===== src/rtl/mult8x8_job_feeder.sv =====
// Job sequencer: queues operand pairs, drives top_level_8x8 one job at a time and
// presents each product on a valid/ready result port. Watchdog: MULT_FEED_TIMEOUT_EN.
module mult8x8_job_feeder #(
    parameter int DEPTH   = 4,
    parameter int TIMEOUT = 15
) (
    input  logic                   clk,
    input  logic                   reset_a,
    input  logic                   in_valid,
    output logic                   in_ready,
    input  logic [7:0]             in_a,
    input  logic [7:0]             in_b,
    output logic [7:0]             mul_dataa,
    output logic [7:0]             mul_datab,
    output logic                   mul_start,
    input  logic                   mul_done,
    input  logic [15:0]            mul_product,
    output logic                   res_valid,
    input  logic                   res_ready,
    output logic [15:0]            res_product,
    output logic                   res_err,
    output logic                   busy,
    output logic [$clog2(DEPTH):0] fifo_count
);

    localparam int AW = $clog2(DEPTH);
    localparam int CW = AW + 1;
    localparam logic [AW-1:0] PTR_ONE  = AW'(1);
    localparam logic [CW-1:0] CNT_ONE  = CW'(1);
    localparam logic [CW-1:0] CNT_FULL = CW'(DEPTH);

    if (DEPTH < 2 || (DEPTH & (DEPTH - 1)) != 0 || TIMEOUT < 1) begin : g_param_illegal
    end

    typedef enum logic [1:0] {
        ST_IDLE  = 2'd0,
        ST_START = 2'd1,
        ST_WAIT  = 2'd2,
        ST_HOLD  = 2'd3
    } state_t;

    state_t          state_r;
    logic [7:0]      mem_a_r [DEPTH];
    logic [7:0]      mem_b_r [DEPTH];
    logic [AW-1:0]   wr_ptr_r;
    logic [AW-1:0]   rd_ptr_r;
    logic [CW-1:0]   count_r;
    logic [7:0]      mul_dataa_r;
    logic [7:0]      mul_datab_r;
    logic            mul_start_r;
    logic            res_valid_r;
    logic [15:0]     res_product_r;
    logic            res_err_r;
    logic            full_s;
    logic            empty_s;
    logic            push_s;
    logic            pop_s;

`ifdef MULT_FEED_TIMEOUT_EN
    localparam int WW = $clog2(TIMEOUT + 1);
    localparam logic [WW-1:0] WD_ONE  = WW'(1);
    localparam logic [WW-1:0] WD_LAST = WW'(TIMEOUT - 1);
    logic [WW-1:0]   wd_cnt_r;
`endif

    // FIFO status and pop decision; a pop only ever comes from IDLE or a completed HOLD.
    always_comb begin
        full_s  = (count_r == CNT_FULL);
        empty_s = (count_r == {CW{1'b0}});
        push_s  = in_valid && !full_s;
        case (state_r)
            ST_IDLE: pop_s = !empty_s;
            ST_HOLD: pop_s = res_valid_r && res_ready && !empty_s;
            default: pop_s = 1'b0;
        endcase
    end

    // Operand storage; contents are don't-care until written.
    always_ff @(posedge clk) begin
        if (push_s) begin
            mem_a_r[wr_ptr_r] <= in_a;
            mem_b_r[wr_ptr_r] <= in_b;
        end
    end

    // FIFO pointers and occupancy.
    always_ff @(posedge clk) begin
        if (reset_a) begin
            wr_ptr_r <= {AW{1'b0}};
            rd_ptr_r <= {AW{1'b0}};
            count_r  <= {CW{1'b0}};
        end else begin
            if (push_s) begin
                wr_ptr_r <= wr_ptr_r + PTR_ONE;
            end
            if (pop_s) begin
                rd_ptr_r <= rd_ptr_r + PTR_ONE;
            end
            case ({push_s, pop_s})
                2'b10:   count_r <= count_r + CNT_ONE;
                2'b01:   count_r <= count_r - CNT_ONE;
                default: count_r <= count_r;
            endcase
        end
    end

    // Job sequencer FSM with registered multiplier and result outputs.
    always_ff @(posedge clk) begin
        if (reset_a) begin
            state_r       <= ST_IDLE;
            mul_dataa_r   <= 8'h00;
            mul_datab_r   <= 8'h00;
            mul_start_r   <= 1'b0;
            res_valid_r   <= 1'b0;
            res_product_r <= 16'h0000;
            res_err_r     <= 1'b0;
`ifdef MULT_FEED_TIMEOUT_EN
            wd_cnt_r      <= {WW{1'b0}};
`endif
        end else begin
            // Operands move only on a pop, so they stay put from START through capture.
            mul_start_r <= pop_s;
            if (pop_s) begin
                mul_dataa_r <= mem_a_r[rd_ptr_r];
                mul_datab_r <= mem_b_r[rd_ptr_r];
            end
            case (state_r)
                ST_IDLE: begin
                    if (pop_s) begin
                        state_r <= ST_START;
                    end
                end
                ST_START: begin
                    state_r <= ST_WAIT;
`ifdef MULT_FEED_TIMEOUT_EN
                    wd_cnt_r <= {WW{1'b0}};
`endif
                end
                ST_WAIT: begin
                    if (mul_done) begin
                        res_product_r <= mul_product;
                        res_err_r     <= 1'b0;
                        res_valid_r   <= 1'b1;
                        state_r       <= ST_HOLD;
                    end
`ifdef MULT_FEED_TIMEOUT_EN
                    else if (wd_cnt_r == WD_LAST) begin
                        res_product_r <= 16'h0000;
                        res_err_r     <= 1'b1;
                        res_valid_r   <= 1'b1;
                        state_r       <= ST_HOLD;
                    end else begin
                        wd_cnt_r <= wd_cnt_r + WD_ONE;
                    end
`endif
                end
                ST_HOLD: begin
                    if (res_valid_r && res_ready) begin
                        res_valid_r <= 1'b0;
                        state_r     <= pop_s ? ST_START : ST_IDLE;
                    end
                end
                default: state_r <= ST_IDLE;
            endcase
        end
    end

    assign in_ready    = !full_s;
    assign busy        = (state_r != ST_IDLE) || !empty_s;
    assign fifo_count  = count_r;
    assign mul_dataa   = mul_dataa_r;
    assign mul_datab   = mul_datab_r;
    assign mul_start   = mul_start_r;
    assign res_valid   = res_valid_r;
    assign res_product = res_product_r;
    assign res_err     = res_err_r;

endmodule


===== config.mk =====
export PLATFORM = ihp-sg13g2
export DESIGN_NAME = mult8x8_job_feeder
export DESIGN_NICKNAME = d
export VERILOG_FILES = /design/src/rtl/mult8x8_job_feeder.sv
export SDC_FILE = /design/constraint.sdc
export NUM_CORES = 1
export LEC_CHECK = 0
export ABC_AREA = 1
export BUFFER_PORTS_ARGS = -buffer_cell sg13g2_buf_4
export CORE_MARGIN = 18
export CORE_UTILIZATION = 45
export CTS_CLUSTER_DIAMETER = 200
export CTS_CLUSTER_SIZE = 5
export DETAILED_ROUTE_END_ITERATION = 7
export PLACE_DENSITY = 0.67
export SLEW_MARGIN = 20
export SYNTH_ARGS = -nofsm -noshare
export SYNTH_HDL_FRONTEND = slang
export SYNTH_SLANG_ARGS = --single-unit

===== constraint.sdc =====
create_clock -name clk -period 1.3 [get_ports clk]
set_clock_uncertainty 0.1 [all_clocks]
set_input_delay 0.26 -clock clk [delete_from_list [all_inputs] [get_ports clk]]
set_output_delay 0.26 -clock clk [all_outputs]
set_load 0.05 [all_outputs]

### Yosys cells after proc, flatten, opt, wreduce, memory -nomap -nowiden

Memories as Yosys holds them, arrays and structs flattened. A register that Yosys moved wholly into a read port is not among the register bits.
Index checks and enable logic that the tools add are counted.

| word-level totals | value |
|---|---|
| flip-flop bits (word level) | 27 |
| memory bits (writable) | 64 |
| output and inout bits | 40 |
| memories | 2 |

Memories:

| name | depth | width | read ports | clocked after memory_dff | write ports | line | RTL |
|---|---|---|---|---|---|---|---|
| mem_a_r | 4 | 8 | 1 | 1 | 1 | 43 | `logic [7:0] mem_a_r [DEPTH];` |
| mem_b_r | 4 | 8 | 1 | 1 | 1 | 44 | `logic [7:0] mem_b_r [DEPTH];` |

| operators by class | value |
|---|---|
| add/sub/neg operators | 4 |
| equal/unequal tests | 9 |
| muxes and demuxes | 12 |
| reductions and logical operators | 14 |

Operators with widths:

| cell | count |
|---|---|
| 2-bit one-hot mux with 4 select lines | 1 |
| 2-bit equality test, second input constant | 3 |
| 2-bit two-way mux | 3 |
| 2-bit != test, second input constant | 3 |
| 3-bit one-hot mux with 2 select lines | 1 |
| 3-bit AND reduction | 2 |
| 2-bit nonzero test | 3 |
| 1-bit two-way mux | 5 |
| 2-bit by 1-bit adder with 2-bit output, second input constant | 2 |
| 2-bit by 1-bit equality test with 1-bit output, second input constant | 2 |
| 1-bit one-hot mux with 2 select lines | 2 |
| 3-bit by 1-bit adder with 3-bit output, second input constant | 1 |
| 3-bit equality test, second input constant | 1 |
| 1-bit logical AND | 3 |
| 3-bit zero test | 1 |
| 3-bit by 1-bit subtractor with 3-bit output, second input constant | 1 |
| 1-bit zero test | 2 |
| 2-bit zero test | 1 |
| 2-bit AND reduction | 1 |
| 1-bit logical OR | 1 |

### Logic depth before layout (Yosys ltp)

Gate-level depths: netlist (run 1).

| logic depth | value |
|---|---|
| word-level depth | 7 |
| mapped depth | 10 |
| mapped depth without buffers | 10 |

### Worst setup path after synthesis (run 1)

Ideal clock, no wire load.

| timing path | value |
|---|---|
| kind | register -> register |
| start | register count_r[0], in the netlist fifo_count[0] |
| end | memory mem_a_r[3][0] |
| setup time | 0.126 ns |
| arrival time | 1.093 ns |
| path slack | -0.019 ns |
| cell stages (with the launch flop) | 8 |
| path buffers | 1 |
| clock period less this slack | 1.319 ns |
| path through | dfrbpq_1 -> nor2_2 -> nand2_2 -> nand2_2 -> nor2_2 -> nand2_2 -> buf_8 -> o21ai_1 |

| between the ends | value |
|---|---|
| word-level cells in the longest chain between the ends | 5 |

Ends and longest elaborated chain:

| what | line | RTL |
|---|---|---|
| start, declared | 47 | `logic [CW-1:0] count_r;` |
| start signal, assigned | 91 | `count_r <= {CW{1'b0}};` |
| start signal, assigned | 100 | `2'b10: count_r <= count_r + CNT_ONE;` |
| start signal, assigned | 101 | `2'b01: count_r <= count_r - CNT_ONE;` |
| 3-bit equality test | 68 | `full_s = (count_r == CNT_FULL);` |
| 1-bit zero test | -- |  |
| named net in_ready | 10 | `output logic in_ready,` |
| 1-bit logical AND | 70 | `push_s = in_valid && !full_s;` |
| 1-bit two-way mux | 80 | `if (push_s) begin` |
| 1-bit two-way mux (not written as such) | 81 | `mem_a_r[wr_ptr_r] <= in_a;` |
| end, declared | 43 |  |

The timed path passes the listed nets, and every way through them passes these cells.

### Final worst setup path (run 1)

| timing path | value |
|---|---|
| start | register count_r[1], in the netlist fifo_count[1] |
| end | register count_r[2], in the netlist fifo_count[2] |

| between the ends | value |
|---|---|
| word-level cells in the longest chain between the ends | 6 |
| elaborated cells on any way between the ends | 13 |
| those cells by class | 2 x add/sub; 3 x eq/ne; 2 x mux; 6 x reduce/logical |

Ends and longest elaborated chain:

| what | line | RTL |
|---|---|---|
| 3-bit zero test | 69 | `empty_s = (count_r == {CW{1'b0}});` |
| 1-bit zero test | 72, 73 |  |
| 1-bit logical AND | 73 | `ST_HOLD: pop_s = res_valid_r && res_ready && !empty_s;` |
| 1-bit one-hot mux with 2 select lines | 71 | `case (state_r)` |
| 2-bit by 1-bit equality test with 1-bit output / 2-bit equality test (equally long branches) | 99 | `case ({push_s, pop_s})` |
| 3-bit one-hot mux with 2 select lines / 2-bit nonzero test (equally long branches) | -- |  |

Several ways; a longest one is shown, not always the timed one.
A chain may end at the register's enable or synchronous reset.

==> flow_summary.yaml, run 1 <==
floorplanning:
  row_count: 37
  taps: 0
  die_area_sq_mm: 0.0316
  fp.dieW_microns: 178
  core_area_sq_mm: 0.0197
  start_util: 0.458
  dieHeight_microns: 178
  pin_count: 77
logic_synthesis:
  synth_top_area_frac: 0.580
  synth.distinct_cells: 24
  yosysWarnings: 1
  yosys-top-cells-area: "dfrbpq_1 (58%), o21ai_1 (11%), nand2_1 (7.1%)"
  avgSynthCellArea_sq_um: 16.4
  synth_top_area_cell: "dfrbpq_1"
  syn_inst: 552
  netlist_area_sq_mm: 0.00904
  synth-seq-area-share: 0.580
  synth-seq-cells: 107
final_layout:
  diodes: 0
  final_nets: 820
  layout_commonest_cell: "o21ai_1"
  multi_input_comb_area_sq_mm: 0.00288
  seqCellArea_sq_mm: 0.00525
  area_delta_synth_final_pct: 32.6
  nFillCells: 1045
  mostFrequentLayoutCells: "o21ai_1 (114), tiehi (107), dfrbpq_1 (104), nand2_1 (87), buf_4 (79)"
  layout-drive-gt1-share: 0.178
grt:
  track_usage: 0.0686
  grt_first_pass_wirelength_microns: 24800
  grt_overflow_total: 0
  grt_pass1_vias: 4102
  grt_antenna_before_repair: 0
  grt_max_degree: 17
timing:
  final.period_utilization: 0.962
  drv_slew: 0
  hold_violations: 0
  max_freq_mhz: 800
  fin_hold_ws_ns: 0.0253
  period_needed_ns: 1.25
  rsz0062_at_grt: "true"
  worst_slack_ns: 0.0493
  setup_viol: 0
  max_slew_margin: 0.911
  fanout_violations: 1
  worstMarginPinSlew_ns: 0.222
drt:
  dr.max_layer_used: "Metal4"
  ant_nets: 0
  drc_errors: 0
  drt-total-wl_microns: 15800
  wl_metal3_microns: 7720
  wl_metal4_microns: 426
  route.vias.total: 4056
  avgViaCountPerCell: 5.10
  first_pass_iters: 4
  wl_metal2_microns: 7640
  first_iter_violations: 180
  wl_per_cell_microns: 19.8
cts:
  clockBufferDepth: 2
  htree_levels: 4
  cts_tree: "done"
  cts_made_buffers: 17
  clock_latency_ns: 0.30
  root_buffer: "buf_8"
  numClockSinks: 107
  clk_pin_slew_ns: 0.03
setup_path:
  ff2ff_setup_slack_ns: 0.05
  critPathRequiredTime_ns: 1.37
  worstPathArrival_ns: 1.32
  crit_fanout: 5
  cp-end-kind: "register"
  crit_path_start_kind: "register"
  path_class: "register to register"
  reg2reg_depth: 9
run_status:
  violations: "max-fanout violations"
  outcome: "finished with violations"
power_and_ir_drop:
  leakage_nw: 566
  power.density_mw_per_mm2: 1030
  ir_drop_uv: 22500
placement:
  port-buffer-count: 75
  dpl_worst_slack_ns: 0.0169
  hpwl_microns: 12200
  gp_congestion: 0.464
min_path:
  hold_depth: 3
  hold_path.class: "primary input to register"
flow_run:
  drv_cap: 0
synth_stat cells:
library cell,number
a21oi_1,52
a22oi_1,16
and2_1,1
buf_1,11
buf_2,9
buf_4,9
buf_8,8
dfrbpq_1,107
inv_1,74
inv_2,2
inv_4,1
nand2_1,88
nand2_2,10
nand2b_1,21
nand3_1,6
nor2_1,10
nor2_2,3
nor2b_1,1
nor3_1,5
nor3_2,1
o21ai_1,114
tiehi,1
tielo,1
xnor2_1,1
critical path, stage by stage, from the launching register on:
cell,delay (ns)
dfrbpq_2,0.18
nor2_2,0.10
buf_1,0.10
nand2_2,0.06
nand2_2,0.07
buf_1,0.09
nand3_1,0.21
a21oi_1,0.11
nor2_1,0.05
nor2_1,0.06
power by group:
group	switching (mW)	internal, mW
clock network	0.943	1.94
logic	2.01	1.30
registers	0.369	5.81
registers in the layout (all words and copies together), names as in the netlist:
name,cells
res_valid,1
res_product,16
wr_ptr_r,2
state_r,2
fifo_count,3
mem_b_r,32
mem_a_r,32
mul_datab,8
mul_start,1
rd_ptr_r,2
mul_dataa,8
routing by layer:
metal / GRT usage / vias to the layer above
Metal1: - / 2241
Metal2: 0.159 / 1754
Metal3: 0.120 / 61
Metal4: 0 / 0
Metal5: 0 / -
through the flow:
stage / cell area (sq um) / TNS [ns] / util / cells / power, mW
2_1_floorplan: 9810 / 0 / - / 658 / 8.33
3_3_place_gp: 10900 / 0 / 0.551 / 747 / 9.32
3_5_place_dp: 10900 / 0 / 0.551 / 747 / 9.39
4_1_cts: 11800 / 0 / 0.599 / 789 / 12.4
5_1_grt: 12000 / -0.111 / 0.607 / 796 / 12.9
6_report: 12000 / 0 / 0.607 / 796 / 12.4
area by class of cell:
class                   count  area share
repair buffers            143       0.149
clock buffers              27      0.0686
multi-input cells         329       0.240
flip-flops and latches    107       0.438
tie cells                 108      0.0654
clock inverters             5     0.00227
inverters                  77      0.0363
worst paths after layout:
check / startpoint / end
max: fifo_count[1] / fifo_count[2]
min: mul_product[8] / res_product[8]
max reg2reg: fifo_count[1] / fifo_count[2]
min reg2reg: mem_a_r[2][7] / mem_a_r[2][7]
timing repair:
| action | CTS | global route |
|---|---|---|
| hold buffers | 1 | 1 |
| resized for setup | 3 | 19 |
| pin swaps | 2 | 3 |
| setup buffers | 9 | 7 |
| hold endpoints to repair | 1 | 1 |
| endpoints found under the setup margin | 1 | 38 |
logic make-up (layout without fill, tap and decap cells):
kind of cell / count (synthesis) / count (layout) / share of synthesized area
compound gates: 182 / 182 / 0.186
xor+xnor: 1 / 1 / 0.00161
flops: 107 / 107 / 0.580
other cells: 2 / 108 / 0.00161
simple gates: 146 / 146 / 0.130
buf+inv: 114 / 252 / 0.101
No activity file was read; power rests on OpenSTA's default activity.
==> inputs of run 2 (changes only) <==
--- a/config.mk
+++ b/config.mk
@@ -7,11 +7,13 @@
 export LEC_CHECK = 0
 export ABC_AREA = 1
 export BUFFER_PORTS_ARGS = -buffer_cell sg13g2_buf_4
+export CAP_MARGIN = 20
 export CORE_MARGIN = 18
 export CORE_UTILIZATION = 45
 export CTS_CLUSTER_DIAMETER = 200
 export CTS_CLUSTER_SIZE = 5
 export DETAILED_ROUTE_END_ITERATION = 7
+export GPL_TIMING_DRIVEN = 0
 export PLACE_DENSITY = 0.67
 export SLEW_MARGIN = 20
 export SYNTH_ARGS = -nofsm -noshare
==> run 2 against run 1 <==
The run still ends with max-fanout violations unresolved. First-iteration DRC count rose by 36%. Register-to-register slack improved by 0.03 ns. Global-route usage rose by 1.9 points. Combinational power rose by 13%. Sequential cell count did not move. Routed wire length rose by 27%. Count of clock-buffer cells in the layout did not move. Non-clock buffer count rose by 19. Sequential share of layout area fell by 1.6 points. Worst hold slack improved by 0.0018 ns. Critical path type is now register to output pin. Largest power group unchanged. Highest routed layer unchanged.
==> flow_summary.yaml, run 2 (same netlist as run 1, synthesis figures left out) <==
run_status:
  outcome: "finished with violations"
  violations: "max-fanout violations"
drt:
  drc_errors: 0
  first_iter_violations: 244
  wl_metal2_microns: 10800
  first_pass_iters: 4
  avgViaCountPerCell: 5.37
  route.vias.total: 4378
  dr.max_layer_used: "Metal4"
  wl_per_cell_microns: 24.5
  wl_metal3_microns: 8570
  ant_nets: 0
  drt-total-wl_microns: 20000
  wl_metal4_microns: 668
timing:
  setup_viol: 0
  fanout_violations: 1
  fin_hold_ws_ns: 0.0272
  period_needed_ns: 1.24
  worst_slack_ns: 0.0557
  final.period_utilization: 0.957
  hold_violations: 0
  rsz0062_at_grt: "true"
  drv_slew: 0
  worstMarginPinSlew_ns: 0.220
  max_freq_mhz: 804
  max_slew_margin: 0.912
final_layout:
  diodes: 0
  area_delta_synth_final_pct: 37.5
  mostFrequentLayoutCells: "o21ai_1 (114), tiehi (107), dfrbpq_1 (104), buf_4 (89), nand2_1 (85)"
  instances_no_fill: 815
  final_nets: 839
  final_util: 0.630
  layout-drive-gt1-share: 0.204
  layout_commonest_cell: "o21ai_1"
placement:
  dp_cells: 763
  hpwl_microns: 15400
  gp_congestion: 0.464
  dpl_worst_slack_ns: -0.290
  port-buffer-count: 74
setup_path:
  critPathRequiredTime_ns: 0.94
  path_cells: "inv_1 -> nand2b_1 -> nand2b_2 -> buf_8"
  cpPeakStageDelay_ns: 0.18
  worstPathArrival_ns: 0.88
  cp_num_buf_inv: 2
  critPathSlowestCell: "dfrbpq_1"
  cp-end-kind: "output pin"
  path_class: "register to output pin"
  crit_family: "simple AND/OR/NAND/NOR gates"
  crit_path_start_kind: "register"
  crit_fanout: 3
grt:
  track_usage: 0.0874
  grt_first_pass_wirelength_microns: 30600
  grt_pass1_vias: 4465
  grt_overflow_total: 0
  grt_max_degree: 17
  grt_antenna_before_repair: 0
cts:
  clock_latency_ns: 0.30
  numClockSinks: 107
  clk_pin_slew_ns: 0.03
  root_buffer: "buf_8"
  htree_levels: 4
  clockBufferDepth: 2
  cts_made_buffers: 17
  cts_tree: "done"
power_and_ir_drop:
  swShare: 0.280
  power_frac_comb: 0.292
  power_mw: 12.8
  p_sw_mw: 3.58
  clock_power_share: 0.228
  leakage_nw: 543
  p_int_mw: 9.23
  p_seq_frac: 0.480
  ir_drop_uv: 31100
  power.density_mw_per_mm2: 1030
flow_run:
  drv_cap: 0
floorplanning:
  die_area_sq_mm: 0.0316
  pin_count: 77
  taps: 0
  fp.dieW_microns: 178
  row_count: 37
  dieHeight_microns: 178
  core_area_sq_mm: 0.0197
  start_util: 0.458
min_path:
  hold_path.class: "primary input to register"
==> run 2: cell types whose count changed in the layout (fill, tap and decap cells not counted), moves of 2 or more <==
cell,change
nand2_2,+2
buf_2,+2
buf_16,+3
buf_1,-2
buf_4,+10
nand2_1,-2
buf_8,+7
==> run 2: stage by stage <==
| stage | TNS (ns) | instance area (sq um) |
|---|---|---|
| after detailed placement | -7.63 | 11100 |
| after global routing | -0.0193 | 12400 |
| final | 0 | 12400 |
| after global placement | 0 | 10900 |
| after floorplan | 0 | 9810 |
| after CTS | 0 | 12100 |
==> run 2: worst paths after layout <==
kind	start	to	slack, ns	cells after the start
worst max-delay path	state_r[1]	busy	0.06	4
worst min-delay path	mul_product[11]	res_product[11]	0.03	3
worst min register to register	mem_b_r[1][0]	mem_b_r[1][0]	0.19	2
worst max register to register	fifo_count[0]	mem_b_r[3][3]	0.08	10
==> run 2: what timing repair did <==
action	in CTS	in global routing
gates resized for setup	22	36
hold buffers	1	0
hold endpoints to repair	2	0
endpoints found under the setup margin	67	73
setup buffers	8	11
pin swaps	4	13
==> run 2: per-layer routing <==
metal   vias to the layer above  global-route usage
Metal5                        -                   0
Metal4                        0             0.00244
Metal3                       92               0.132
Metal2                     2007               0.227
Metal1                     2279                   -
==> run 2: area by class of cell <==
type,instances,area (sq um)
Buffer,37,517
Clock buffer,27,822
Clock inverter,5,27.2
Fill cell,1026,7310
Inverter,77,434
Multi-Input combinational cell,329,2890
Sequential cell,107,5250
Tie cell,108,784
Timing Repair Buffer,125,1700
==> run 2: tightest hold or removal path: stages <==
cell	delay, ns
buf_4	0.06
inv_1	0.03
a21oi_1	0.04
==> run 2: power groups by stage <==
stage          clock [mW]  combinational [mW]  sequential, mW
2_1_floorplan           0                1.66            6.68
3_3_place_gp            0                3.25            6.16
3_5_place_dp            0                3.44            6.19
4_1_cts              2.96                3.59            6.15
5_1_grt              3.08                4.10            6.22
6_report             2.92                3.75            6.15
